`src/rtl/auc_pkg.sv`:
```
// Shared constants for the AUC command path: mode codes, operand-RAM map,
// per-mode word counts and the decoder state encoding.
package auc_pkg;

    // Mode codes as carried on auc_mode
    localparam int unsigned MODE_RAND = 0;
    localparam int unsigned MODE_INVS = 1;
    localparam int unsigned MODE_R    = 2;
    localparam int unsigned MODE_S    = 3;
    localparam int unsigned MODE_WMUL = 4;
    localparam int unsigned MODE_MMUL = 5;

    // Operand-RAM addresses
    localparam int unsigned ADDR_X_G    = 0;
    localparam int unsigned ADDR_Y_G    = 1;
    localparam int unsigned ADDR_K_NUM  = 11;
    localparam int unsigned ADDR_HASH   = 16;
    localparam int unsigned ADDR_PKEY   = 17;
    localparam int unsigned ADDR_ZRRAM  = 18;
    localparam int unsigned ADDR_ONERAM = 19;

    // Expected words per burst
    localparam int unsigned EXP_DUMMY = 1;
    localparam int unsigned EXP_S     = 2;
    localparam int unsigned EXP_WMUL  = 5;
    localparam int unsigned EXP_MMUL  = 4;

    // Word index that carries the scalar k
    localparam int unsigned SCL_WMUL = 4;
    localparam int unsigned SCL_MMUL = 3;

    // Decoder states
    typedef logic [2:0] auc_state_t;
    localparam auc_state_t StIdle  = 3'd0;
    localparam auc_state_t StRecv  = 3'd1;
    localparam auc_state_t StCheck = 3'd2;
    localparam auc_state_t StFire  = 3'd3;
    localparam auc_state_t StErr   = 3'd4;

endpackage

```
`src/rtl/auc_addr_map.sv`:
```
// Combinational (mode, word index) -> operand-RAM address lookup with the
// per-mode expected word count, legality and scalar-word flag.
module auc_addr_map
    import auc_pkg::*;
#(
    parameter int unsigned ADDR = 5,
    parameter int unsigned MW   = 3,
    parameter int unsigned IW   = 4
) (
    input  logic [MW-1:0]   mode,
    input  logic [IW-1:0]   idx,
    output logic [ADDR-1:0] addr,
    output logic            in_range,
    output logic            is_scalar,
    output logic [IW-1:0]   expected,
    output logic            legal
);

    localparam logic [ADDR-1:0] BLNK = {ADDR{1'b1}};

    always_comb begin
        addr      = BLNK;
        legal     = 1'b1;
        expected  = '0;
        is_scalar = 1'b0;
        case (mode)
            MW'(MODE_RAND), MW'(MODE_INVS), MW'(MODE_R): begin
                expected = IW'(EXP_DUMMY);
            end
            MW'(MODE_S): begin
                expected = IW'(EXP_S);
                case (idx)
                    IW'(0):  addr = ADDR'(ADDR_HASH);
                    IW'(1):  addr = ADDR'(ADDR_PKEY);
                    default: addr = BLNK;
                endcase
            end
            MW'(MODE_WMUL): begin
                expected  = IW'(EXP_WMUL);
                is_scalar = (idx == IW'(SCL_WMUL));
                case (idx)
                    IW'(0):  addr = ADDR'(ADDR_ZRRAM);
                    IW'(1):  addr = ADDR'(ADDR_ONERAM);
                    IW'(2):  addr = ADDR'(ADDR_X_G);
                    IW'(3):  addr = ADDR'(ADDR_Y_G);
                    IW'(4):  addr = ADDR'(ADDR_K_NUM);
                    default: addr = BLNK;
                endcase
            end
            MW'(MODE_MMUL): begin
                expected  = IW'(EXP_MMUL);
                is_scalar = (idx == IW'(SCL_MMUL));
                case (idx)
                    IW'(0):  addr = ADDR'(ADDR_ZRRAM);
                    IW'(1):  addr = ADDR'(ADDR_ONERAM);
                    IW'(2):  addr = ADDR'(ADDR_X_G);
                    IW'(3):  addr = ADDR'(ADDR_K_NUM);
                    default: addr = BLNK;
                endcase
            end
            default: begin
                legal = 1'b0;
            end
        endcase

        in_range = legal && (idx < expected);
        // Out-of-range words are discarded, never treated as scalar
        if (!in_range) begin
            addr      = BLNK;
            is_scalar = 1'b0;
        end
    end

endmodule

```
`src/rtl/auc_cmd_decoder.sv`:
```
// AUC host-bus command decoder: routes operand bursts into the ECC operand RAM,
// validates burst shape and fires a one-cycle enable for the selected function.
module auc_cmd_decoder
    import auc_pkg::*;
#(
    parameter int unsigned WIDTH = 256,
    parameter int unsigned ADDR  = 5,
    parameter int unsigned MW    = 3,
    parameter int unsigned MAXW  = 8
) (
    input  logic                 clk,
    input  logic                 rst,
    input  logic                 auc_vld,
    output logic                 auc_rdy,
    input  logic                 auc_last,
    input  logic [MW-1:0]        auc_mode,
    input  logic [WIDTH-1:0]     auc_dat,
    input  logic                 core_busy,
    output logic [(2**MW)-1:0]   en_op,
    output logic                 dec_wen,
    output logic [ADDR-1:0]      dec_wadd,
    output logic [WIDTH-1:0]     dec_wdat,
    output logic [WIDTH-1:0]     dec_rannum,
    output logic                 dec_ranvld,
    output logic                 dec_err
);

    localparam int unsigned     NMODE = 2**MW;
    localparam int unsigned     IW    = $clog2(MAXW) + 1;
    localparam logic [ADDR-1:0] BLNK  = {ADDR{1'b1}};

    auc_state_t       state_q, state_d;
    logic [MW-1:0]    mode_q, mode_d;
    logic [IW-1:0]    cnt_q, cnt_d;
    logic             overrun_q, overrun_d;
    logic [WIDTH-1:0] shadow_q;

    logic             wen_q;
    logic [ADDR-1:0]  wadd_q;
    logic [WIDTH-1:0] wdat_q;
    logic [NMODE-1:0] en_op_q;
    logic             ranvld_q;
    logic [WIDTH-1:0] rannum_q;
    logic             err_q;

    logic             rdy;
    logic             accept;
    logic             good;

    logic [MW-1:0]    map_mode;
    logic [IW-1:0]    map_idx;
    logic [ADDR-1:0]  map_addr;
    logic             map_in_range;
    logic             map_is_scalar;
    logic [IW-1:0]    map_expected;
    logic             map_legal;

    // In IDLE the first word is mapped with the live mode; afterwards the latched one
    always_comb begin
        map_mode = mode_q;
        map_idx  = cnt_q;
        if (state_q == StIdle) begin
            map_mode = auc_mode;
            map_idx  = '0;
        end
    end

    auc_addr_map #(
        .ADDR (ADDR),
        .MW   (MW),
        .IW   (IW)
    ) u_addr_map (
        .mode      (map_mode),
        .idx       (map_idx),
        .addr      (map_addr),
        .in_range  (map_in_range),
        .is_scalar (map_is_scalar),
        .expected  (map_expected),
        .legal     (map_legal)
    );

    always_comb begin
        rdy = 1'b0;
        case (state_q)
            StIdle:  rdy = !core_busy;
            StRecv:  rdy = 1'b1;
            default: rdy = 1'b0;
        endcase
        if (rst) begin
            rdy = 1'b0;
        end
    end

    assign auc_rdy = rdy;
    assign accept  = auc_vld && rdy;

    always_comb begin
        state_d   = state_q;
        mode_d    = mode_q;
        cnt_d     = cnt_q;
        overrun_d = overrun_q;
        // Only meaningful in CHECK, where the map sees (mode_q, cnt_q)
        good      = map_legal && !overrun_q && (cnt_q == map_expected);
        case (state_q)
            StIdle: begin
                if (accept) begin
                    mode_d    = auc_mode;
                    cnt_d     = IW'(1);
                    overrun_d = (map_idx >= map_expected);
                    state_d   = auc_last ? StCheck : StRecv;
                end
            end
            StRecv: begin
                if (accept) begin
                    cnt_d     = (cnt_q == IW'(MAXW)) ? cnt_q : cnt_q + IW'(1);
                    overrun_d = overrun_q || (map_idx >= map_expected);
                    if (auc_last) begin
                        state_d = StCheck;
                    end
                end
            end
            StCheck: begin
                state_d = good ? StFire : StErr;
            end
            default: begin
                state_d = StIdle;
            end
        endcase
    end

    always_ff @(posedge clk) begin
        if (rst) begin
            state_q   <= StIdle;
            mode_q    <= '0;
            cnt_q     <= '0;
            overrun_q <= 1'b0;
            shadow_q  <= '0;
            wen_q     <= 1'b0;
            wadd_q    <= BLNK;
            wdat_q    <= '0;
            en_op_q   <= '0;
            ranvld_q  <= 1'b0;
            rannum_q  <= '0;
            err_q     <= 1'b0;
        end else begin
            state_q   <= state_d;
            mode_q    <= mode_d;
            cnt_q     <= cnt_d;
            overrun_q <= overrun_d;

            wen_q <= accept && map_in_range && (map_addr != BLNK);
            if (accept) begin
                wadd_q <= map_addr;
                wdat_q <= auc_dat;
            end
            if (accept && map_is_scalar) begin
                shadow_q <= auc_dat;
            end

            // Pulses are registered on the CHECK exit so they appear in FIRE/ERR
            en_op_q  <= '0;
            ranvld_q <= 1'b0;
            err_q    <= 1'b0;
            if (state_q == StCheck) begin
                if (good) begin
                    en_op_q  <= NMODE'(1) << mode_q;
                    ranvld_q <= 1'b1;
                    rannum_q <= shadow_q;
                end else begin
                    err_q <= 1'b1;
                end
            end
        end
    end

    assign dec_wen    = wen_q;
    assign dec_wadd   = wadd_q;
    assign dec_wdat   = wdat_q;
    assign en_op      = en_op_q;
    assign dec_ranvld = ranvld_q;
    assign dec_rannum = rannum_q;
    assign dec_err    = err_q;

endmodule

```
`config.mk`:
```
export PLATFORM = ihp-sg13g2
export DESIGN_NAME = auc_cmd_decoder
export DESIGN_NICKNAME = d
export VERILOG_FILES = /design/src/rtl/auc_pkg.sv /design/src/rtl/auc_addr_map.sv /design/src/rtl/auc_cmd_decoder.sv
export SDC_FILE = /design/constraint.sdc
export NUM_CORES = 1
export LEC_CHECK = 0
export BUFFER_PORTS_ARGS = -buffer_cell sg13g2_buf_4
export CAP_MARGIN = 10
export CORE_UTILIZATION = 35
export DETAILED_ROUTE_END_ITERATION = 6
export GPL_TIMING_DRIVEN = 0
export SLEW_MARGIN = 20
export SYNTH_ARGS = -nofsm -noshare
export SYNTH_HDL_FRONTEND = slang
export SYNTH_HIERARCHICAL = 1
export SYNTH_SLANG_ARGS = --single-unit
```
`constraint.sdc`:
```
create_clock -name clk -period 2.9 [get_ports clk]
set_input_delay 0.435 -clock clk [delete_from_list [all_inputs] [get_ports clk]]
set_output_delay 0.435 -clock clk [all_outputs]
set_load 0.05 [all_outputs]
```
==> results of run 1 <==
[cell usage after synthesis, types with 6 or more instances]
master and n:
nand2b_1 6, nor2b_1 521, nand3_1 8, buf_1 148, o21ai_1 280, dfrbpq_1 795, inv_1 12, nand2_1 1029
a21oi_1 267, buf_4 17, buf_2 85, and4_1 6, nor3_1 15, nor2_1 12, buf_16 26, mux2_1 259
[flip-flops by register name, indices dropped and copies added (netlist names)]
signal / count
dec_wadd: 5
state_q: 3
dec_wdat: 256
dec_rannum: 256
dec_err: 1
dec_ranvld: 1
shadow_q: 256
en_op: 8
dec_wen: 1
mode_q: 3
cnt_q: 4
overrun_q: 1
[stage by stage]
step | util | setup TNS (ns) | power (mW) | hold slack, ns
floorplan | - | 0 | 16.2 | 0.276
global placement | 0.448 | 0 | 17.0 | 0.283
detailed placement | 0.458 | -54.11 | 17.1 | 0.287
CTS | 0.490 | 0 | 27.0 | 0.126
global route | 0.491 | -0.0144 | 27.5 | 0.128
finish | 0.491 | 0 | 26.9 | 0.230
[repair_timing]
| item | CTS | global route |
|---|---|---|
| setup buffers | 1 | 4 |
| gates cloned | 0 | 0 |
| pin swaps | 1 | 2 |
| resized for setup | 13 | 22 |
| endpoints found under the setup margin | 252 | 355 |
[cells in the final DEF, fill, tap and decap left out]
cell type,n
nand2_1,1028
buf_4,810
dfrbpq_1,795
tiehi,795
nor2b_1,521
buf_1,385
o21ai_1,280
a21oi_1,267
mux2_1,258
buf_16,156
buf_2,106
nor3_1,15
inv_1,12
nor2_1,11
buf_8,8
nand3_1,8
nand2b_1,6
and4_1,6
nand4_1,5
nand3b_1,5
or2_1,3
and3_1,3
and2_1,3
a21o_1,3
a22oi_1,3
xnor2_1,2
nand2b_2,2
a221oi_1,2
nor2_2,2
antennanp,1
mux2_2,1
inv_2,1
nor4_2,1
or4_1,1
nor4_1,1
nand2_2,1
nor3_2,1
tielo,1
[cell families after synthesis]
logic type / share of synthesized area
xor gates and xnor gates: 0.000446
buffers and inverters: 0.0531
other: 0.000223
and+or+nand+nor: 0.199
muxes: 0.0721
AOI/OAI and AO/OA: 0.0777
DFF: 0.598
[worst min-delay path by stage]
| stage | start | endpoint | slack, ns | depth (start not counted) |
|---|---|---|---|---|
| floorplan | shadow_q[0] | shadow_q[0] | 0.28 | 2 |
| global placement | dec_wdat[84] | dec_wdat[84] | 0.28 | 2 |
| detailed placement | shadow_q[17] | shadow_q[17] | 0.29 | 2 |
| CTS | auc_dat[30] | dec_wdat[30] | 0.13 | 3 |
| global route | auc_dat[29] | dec_wdat[29] | 0.13 | 3 |
| finish | auc_dat[11] | dec_wdat[11] | 0.23 | 3 |
[worst min-delay path: cells and delay by family]
family,cells,cell delay (ns)
AOI/OAI and AO/OA,1,0.04
and+or+nand+nor,1,0.03
buffers and inverters,1,0.06
[routing by layer]
layer	track usage	part of all wire	vias up
Metal1	-	-	15263
Metal2	0.255	0.52	13564
Metal3	0.175	0.45	511
Metal4	0.00175	0.025	4
Metal5	0	0.00016	-
[area by class of cell]
type	count	area share
Tie cell	796	0.0640
Inverter	13	0.000804
Clock buffer	130	0.0653
Antenna cell	1	0.0000603
Timing Repair Buffer	1054	0.149
Multi-Input combinational cell	2439	0.252
Sequential cell	795	0.431
Buffer	281	0.0376
[where the power goes]
part	total (mW)	internal [mW]	switching [mW]
sequential	15.2	15.2	0.0868
combinational	1.71	0.581	1.13
clock	9.95	6.50	3.45
==> results.json, run 1 <==
{
  "pre_cts_slack_ns": -0.650,
  "regToRegSetupSlack_ns": 0.26,
  "setup_ws_ns": 0.259,
  "wl_per_cell_um": 33.2,
  "dp_cells": 5373,
  "timing.rr.start": "state_q[2]",
  "ff2ff_path_depth": 17,
  "dr_wl_metal4_um": 4540,
  "cts.sinks": 795,
  "ys_ff_latch": 795,
  "first_pass_iters": 5,
  "grt_pass1_wl_um": 256000,
  "grt_overflow": 0,
  "worst-path-buf-inv": 9,
  "yosysTopAreaCell": "dfrbpq_1",
  "r2r-end": "shadow_q[153]",
  "cap_violations": 0,
  "crit_chain": "nor3_1 > buf_2 > buf_1 > buf_2 > mux2_2 > nand2b_2 > buf_4 > nor2_2 > nor2b_1 > nand4_1 > buf_1 > buf_4 > buf_2 > buf_1 > buf_1 > nand2_1 > a21oi_1",
  "synthCells": 3530,
  "vias": 29342,
  "fin_skew_ns": 0.0142,
  "yosys.area.top_type_share": 0.598,
  "power_density_nw_per_um2": 298,
  "status": "finished, violations left",
  "htreeDepth": 4,
  "yosysWarnings": 4,
  "max_freq_ghz": 0.379,
  "drt-total-wl_um": 183000,
  "wl_metal2_um": 95600,
  "grt_max_degree": 17,
  "power.leakage_nw": 6490,
  "tap_cells": 0,
  "min_period_over_period": 0.911,
  "required_ns": 3.13,
  "die_x_um": 466,
  "path_depth": 17,
  "synthFlopType": "dfrbpq_1",
  "worstMarginPinSlew_ns": 0.472,
  "fin_cells": 5509,
  "first_global_vias": 30603,
  "hold_viol": 0,
  "ys_types": 35,
  "hold_path_class": "in -> reg",
  "multi_input_area_sq_um": 22700,
  "syn_avg_cell_area_sq_um": 18.5,
  "worstPathMaxFanout": 8,
  "start_util": 0.354,
  "cp_top_family": "buffers and inverters",
  "nets": 5761,
  "cts.clk_slew.worst_paths_ns": 0.03,
  "cts_made_buffers": 117,
  "drive_above_1_share": 0.198,
  "cts_tree": "built",
  "hpwl_um": 152000,
  "drc": 0,
  "vias_per_cell": 5.33,
  "critPathCapture": "shadow_q[153]",
  "cp.arrival_ns": 2.87,
  "synthTopCellsByArea": "dfrbpq_1, nand2_1, nor2b_1",
  "cts_root_buf": "buf_16",
  "ys_seq_area_frac": 0.598,
  "syn_area_sq_um": 65200,
  "grt_usage": 0.106,
  "violations": "max-fanout violations",
  "drv_slew": 0,
  "ctsHoldBuffers": 0,
  "critPathCaptureType": "flop",
  "coreArea_sq_um": 184000,
  "period_minus_slack_ns": 2.64,
  "max_stage_delay_ns": 0.24,
  "num_rows": 113,
  "cpMostUsedCell": "buf_1",
  "io_buffers": 791,
  "seqCellArea_sq_um": 38900,
  "peakVddDrop_uv": 7240,
  "critPathSlowestCell": "mux2_2",
  "drtAntennaViolNets": 0,
  "fill_cells": 10538,
  "startpoint_type": "flop",
  "cts_buffer_depth": 3,
  "clock_latency_ns": 0.37,
  "slew_headroom": 0.812,
  "finalSetupViolCount": 0,
  "io-pin-count": 793,
  "die_h_um": 466,
  "antenna_found_initial": 1,
  "metal3WireLength_um": 82900,
  "fanout_violations": 1,
  "stdcell_area_sq_um": 90300,
  "die-area_sq_um": 218000,
  "gp_congestion": 0.593,
  "area_growth_pct": 38.6,
  "placedInstanceArea_sq_um": 84300,
  "first_iter_violations": 1532,
  "criticalPathCategory": "reg -> reg",
  "critPathLaunch": "state_q[2]"
}
Note: power is estimated with default switching activity, not from simulation.
==> inputs of run 2 (changes only) <==
Settings changed: CTS_CLUSTER_DIAMETER set to 150, MAX_ROUTING_LAYER set to Metal4.
==> results.json, run 2 (synthesis results as in run 1) <==
{
  "cpMostUsedCell": "buf_2",
  "max_stage_delay_ns": 0.25,
  "hold_viol": 0,
  "required_ns": 3.14,
  "tap_cells": 0,
  "drtAntennaViolNets": 0,
  "area_growth_pct": 38.6,
  "finalPower_mw": 26.9,
  "grt_pass1_wl_um": 256000,
  "cts_made_buffers": 117,
  "vias": 29353,
  "vias_per_cell": 5.32,
  "power_density_nw_per_um2": 297,
  "max_freq_ghz": 0.374,
  "cts_root_buf": "buf_16",
  "dp_cells": 5373,
  "first_pass_iters": 5,
  "r2r-end": "dec_rannum[229]",
  "hpwl_um": 152000,
  "critPathSlowestCell": "mux2_1",
  "final_common_cell": "nand2_1",
  "finalSetupViolCount": 0,
  "crit_chain": "nor3_1 > buf_2 > buf_1 > buf_2 > mux2_1 > nand2b_2 > inv_1 > nand2b_2 > nand4_1 > nor4_2 > buf_8 > buf_16 > buf_8 > buf_16 > buf_2 > mux2_1",
  "period_minus_slack_ns": 2.68,
  "cts.clk_slew.worst_paths_ns": 0.03,
  "min_period_over_period": 0.923,
  "violations": "max-fanout violations",
  "io-pin-count": 793,
  "drive_above_1_share": 0.197,
  "cts.sinks": 795,
  "rsz0062_at_grt": "false",
  "startpoint_type": "flop",
  "fanout_violations": 2,
  "num_rows": 113,
  "cts_buffer_depth": 3,
  "hold_depth": 3,
  "cts_tree": "built",
  "clock_latency_ns": 0.36,
  "grt_overflow": 0,
  "coreArea_sq_um": 184000,
  "fin_cells": 5513,
  "peakVddDrop_uv": 12200,
  "multi_input_area_sq_um": 22700,
  "status": "finished, violations left",
  "criticalPathCategory": "reg -> reg",
  "seqCellArea_sq_um": 38900,
  "start_util": 0.354,
  "die-area_sq_um": 218000,
  "fin_skew_ns": 0.0115,
  "hold_end": "dec_wdat[11]",
  "io_buffers": 791,
  "first_global_vias": 30835,
  "regToRegSetupSlack_ns": 0.22,
  "ff2ff_path_depth": 16,
  "worstPathMaxFanout": 8,
  "die_h_um": 466,
  "wl_per_cell_um": 33.1,
  "layout_common_cells": "nand2_1, buf_4, dfrbpq_1, tiehi, nor2b_1",
  "hold_path_class": "in -> reg",
  "grt_usage": 0.146,
  "die_x_um": 466,
  "grt_max_degree": 17,
  "htreeDepth": 4,
  "first_iter_violations": 1635,
  "hold_ws_ns": 0.236,
  "drt-total-wl_um": 183000,
  "timing.rr.start": "state_q[2]",
  "antenna_found_initial": 1,
  "power.leakage_nw": 6480,
  "critPathCaptureType": "flop",
  "cap_violations": 0,
  "nets": 5763,
  "slew_headroom": 0.803,
  "ctsHoldBuffers": 0,
  "drc": 0,
  "cp.arrival_ns": 2.91,
  "worstHoldStart": "auc_dat[11]",
  "drv_slew": 0,
  "gp_congestion": 0.747,
  "worstMarginPinSlew_ns": 0.494,
  "fill_cells": 10536
}
run 2: cell count changes in the layout (fill, tap and decap cells not counted), sizes merged:
cell	previous run	this run
antennanp	1	3
buf	1465	1467
run 2: how the worst max path moves through the flow:
stage	from	end	slack [ns]	cells after the start
after global routing	state_q[2]	dec_rannum[195]	0.01	16
after global placement	state_q[2]	shadow_q[3]	0.35	13
final	state_q[2]	dec_rannum[229]	0.22	16
after detailed placement	state_q[2]	dec_rannum[229]	-0.65	16
after CTS	state_q[2]	dec_rannum[191]	0.04	16
after floorplan	state_q[2]	dec_rannum[100]	0.81	13
run 2: cell type report:
class / count / share of cell area
timing repair buffer: 1056 / 0.149
buffer: 281 / 0.0376
multi-input combinational: 2439 / 0.252
tie: 796 / 0.0640
clock buffer: 130 / 0.0653
sequential: 795 / 0.431
inverter: 13 / 0.000803
antenna: 3 / 0.000181
run 2: what timing repair did:
item,CTS,global route
endpoints found under the setup margin,254,348
pin swaps,1,2
gates cloned,0,0
hold endpoints to repair,0,0
gates resized for setup,13,21
setup buffers,1,6
run 2: per-layer routing:
metal,GRT usage,routed length (um),up-vias
Metal1,-,-,15264
Metal2,0.255,94600,13565
Metal3,0.175,83000,524
Metal4,0.000648,4920,0
Metal5,-,0,-
run 2: stage by stage:
step	instance area, sq um	TNS (ns)	setup slack, ns	util
2_1_floorplan	70900	0	0.809	-
3_3_place_gp	82400	0	0.355	0.448
3_5_place_dp	84300	-54.11	-0.650	0.458
4_1_cts	90200	0	0.0422	0.490
5_1_grt	90300	0	0.0138	0.491
6_report	90300	0	0.223	0.491
run 2: critical path, delay by kind of cell, from the launching register on:
kind | cells | cell delay (ns)
buf+inv | 9 | 1.16
flops | 1 | 0.19
mux | 2 | 0.45
simple gates | 5 | 0.75
run 2: power by group:
part	switching [mW]	internal (mW)	total, mW
combinational	1.13	0.580	1.71
sequential	0.0865	15.2	15.2
clock	3.41	6.50	9.91
total	4.62	22.2	26.9
==> inputs of run 3 (changes only) <==
Settings changed: BUFFER_PORTS_ARGS -buffer_cell sg13g2_buf_4 to unset, DONT_BUFFER_PORTS set to 1.
==> results.json, run 3 (synthesis results as in run 1) <==
{
  "status": "finished, violations left",
  "violations": "max-fanout violations",
  "die_h_um": 466,
  "cap_violations": 0,
  "pwr-share-clk": 0.376,
  "ctsHoldBuffers": 0,
  "worstMarginPinSlew_ns": 0.975,
  "cts_tree": "built",
  "max_freq_ghz": 0.373,
  "clock_latency_ns": 0.37,
  "grt_max_degree": 17,
  "cp.arrival_ns": 2.92,
  "die-area_sq_um": 218000,
  "hold_depth": 2,
  "start_util": 0.354,
  "vias_per_cell": 5.69,
  "worstPathMaxFanout": 8,
  "io_buffers": 0,
  "grt_overflow": 0,
  "metal3WireLength_um": 80700,
  "hold_viol": 0,
  "hold_ws_ns": 0.164,
  "power_density_nw_per_um2": 334,
  "power.leakage_nw": 7000,
  "area_growth_pct": 21.0,
  "timing.setup.tns_ns": 0,
  "min_period_over_period": 0.924,
  "critPathCaptureType": "flop",
  "tap_cells": 0,
  "wl_metal2_um": 89200,
  "ff2ff_path_depth": 15,
  "grt_usage": 0.140,
  "p_int_mw": 21.9,
  "layout_common_cells": "nand2_1, dfrbpq_1, tiehi",
  "first_pass_iters": 5,
  "vias": 26846,
  "htreeDepth": 4,
  "peakVddDrop_uv": 7500,
  "power.share.switching": 0.169,
  "drc": 0,
  "p_comb_frac": 0.028,
  "cts.clk_slew.worst_paths_ns": 0.03,
  "final_common_cell": "nand2_1",
  "required_ns": 3.14,
  "drtAntennaViolNets": 0,
  "drv_slew": 0,
  "power_frac_seq": 0.595,
  "first_iter_violations": 1414,
  "nets": 4969,
  "finalSetupViolCount": 0,
  "coreArea_sq_um": 184000,
  "io-pin-count": 793,
  "switching_power_mw": 4.45,
  "first_global_vias": 27763,
  "wl_per_cell_um": 37.0,
  "dr_wl_metal4_um": 4880,
  "cts_made_buffers": 118,
  "period_minus_slack_ns": 2.68,
  "num_rows": 113,
  "die_x_um": 466,
  "slew_headroom": 0.611,
  "cts_root_buf": "buf_16",
  "fanout_violations": 1,
  "rsz0062_at_grt": "false",
  "antenna_found_initial": 3,
  "finalPower_mw": 26.3,
  "drt-total-wl_um": 175000,
  "gp_congestion": 0.719,
  "fin_skew_ns": 0.0108,
  "grt_pass1_wl_um": 243000,
  "drive_above_1_share": 0.0638,
  "criticalPathCategory": "reg -> reg",
  "hold_path_class": "in -> reg",
  "cts.sinks": 795,
  "fill_cells": 10931,
  "startpoint_type": "flop",
  "hpwl_um": 145000,
  "cts_buffer_depth": 3
}
-- run 3: cell types whose count changed in the layout (fill, tap and decap cells not counted), sizes merged --
cell,before,now
antennanp,3,2
buf,1467,673
inv,13,15
-- run 3: timing repair --
item	4_1_cts	5_1_grt
endpoints found under the setup margin	336	326
hold endpoints to repair	0	0
pin swaps	2	1
setup buffers	1	2
resized for setup	13	24
-- run 3: metrics by stage --
stage,cell area [sq um],instances,setup slack (ns),utilization
3_3_place_gp,70900,4324,0.264,0.385
3_5_place_dp,72800,4582,-0.742,0.395
5_1_grt,78900,4720,0.00188,0.428
2_1_floorplan,70900,4324,0.809,-
6_report,78900,4720,0.221,0.428
4_1_cts,78800,4716,0.0424,0.428
-- run 3: worst max-delay path, cell delays in order (launching register included) --
cell and delay [ns]:
dfrbpq_1 0.21, nor3_1 0.11, buf_4 0.15, buf_1 0.10, buf_2 0.14, mux2_2 0.24, nand2b_2 0.18, inv_2 0.08
nand2b_2 0.12, nand4_1 0.16, nor4_2 0.23, buf_8 0.16, buf_16 0.11, buf_16 0.09, buf_1 0.24, mux2_1 0.22
-- run 3: area by class of cell --
class / count / area [sq um] / area share
plain buffers: 281 / 3400 / 0.0432
inverters: 13 / 74.4 / 0.000943
clock buffers: 131 / 5920 / 0.0751
tie cells: 796 / 5780 / 0.0733
multi-input cells: 2439 / 22700 / 0.288
repair buffers: 261 / 1970 / 0.0250
clock inverters: 2 / 16.3 / 0.000207
flip-flops and latches: 795 / 38900 / 0.494
diodes: 2 / 10.9 / 0.000138
-- run 3: worst paths after layout --
path                                     from              end  slack [ns]
worst min register to register  shadow_q[210]    shadow_q[210]        0.29
worst max-delay path               state_q[0]  dec_rannum[189]        0.22
worst min-delay path             auc_dat[134]    dec_wdat[134]        0.16
worst max register to register     state_q[0]  dec_rannum[189]        0.22
-- run 3: routing by layer --
metal / GRT usage / part of all wire / vias up
Metal1: - / - / 13698
Metal2: 0.240 / 0.51 / 12613
Metal3: 0.170 / 0.46 / 535
Metal4: 0.00221 / 0.028 / 0
Metal5: - / 0 / -
-- run 3: power by group through the flow --
stage | Sequential, mW | Clock (mW) | Combinational, mW
CTS | 15.7 | 9.96 | 0.737
global route | 15.7 | 10.4 | 0.854
global placement | 15.8 | 0 | 0.640
finish | 15.7 | 9.91 | 0.746
floorplan | 15.7 | 0 | 0.469
detailed placement | 15.8 | 0 | 0.732
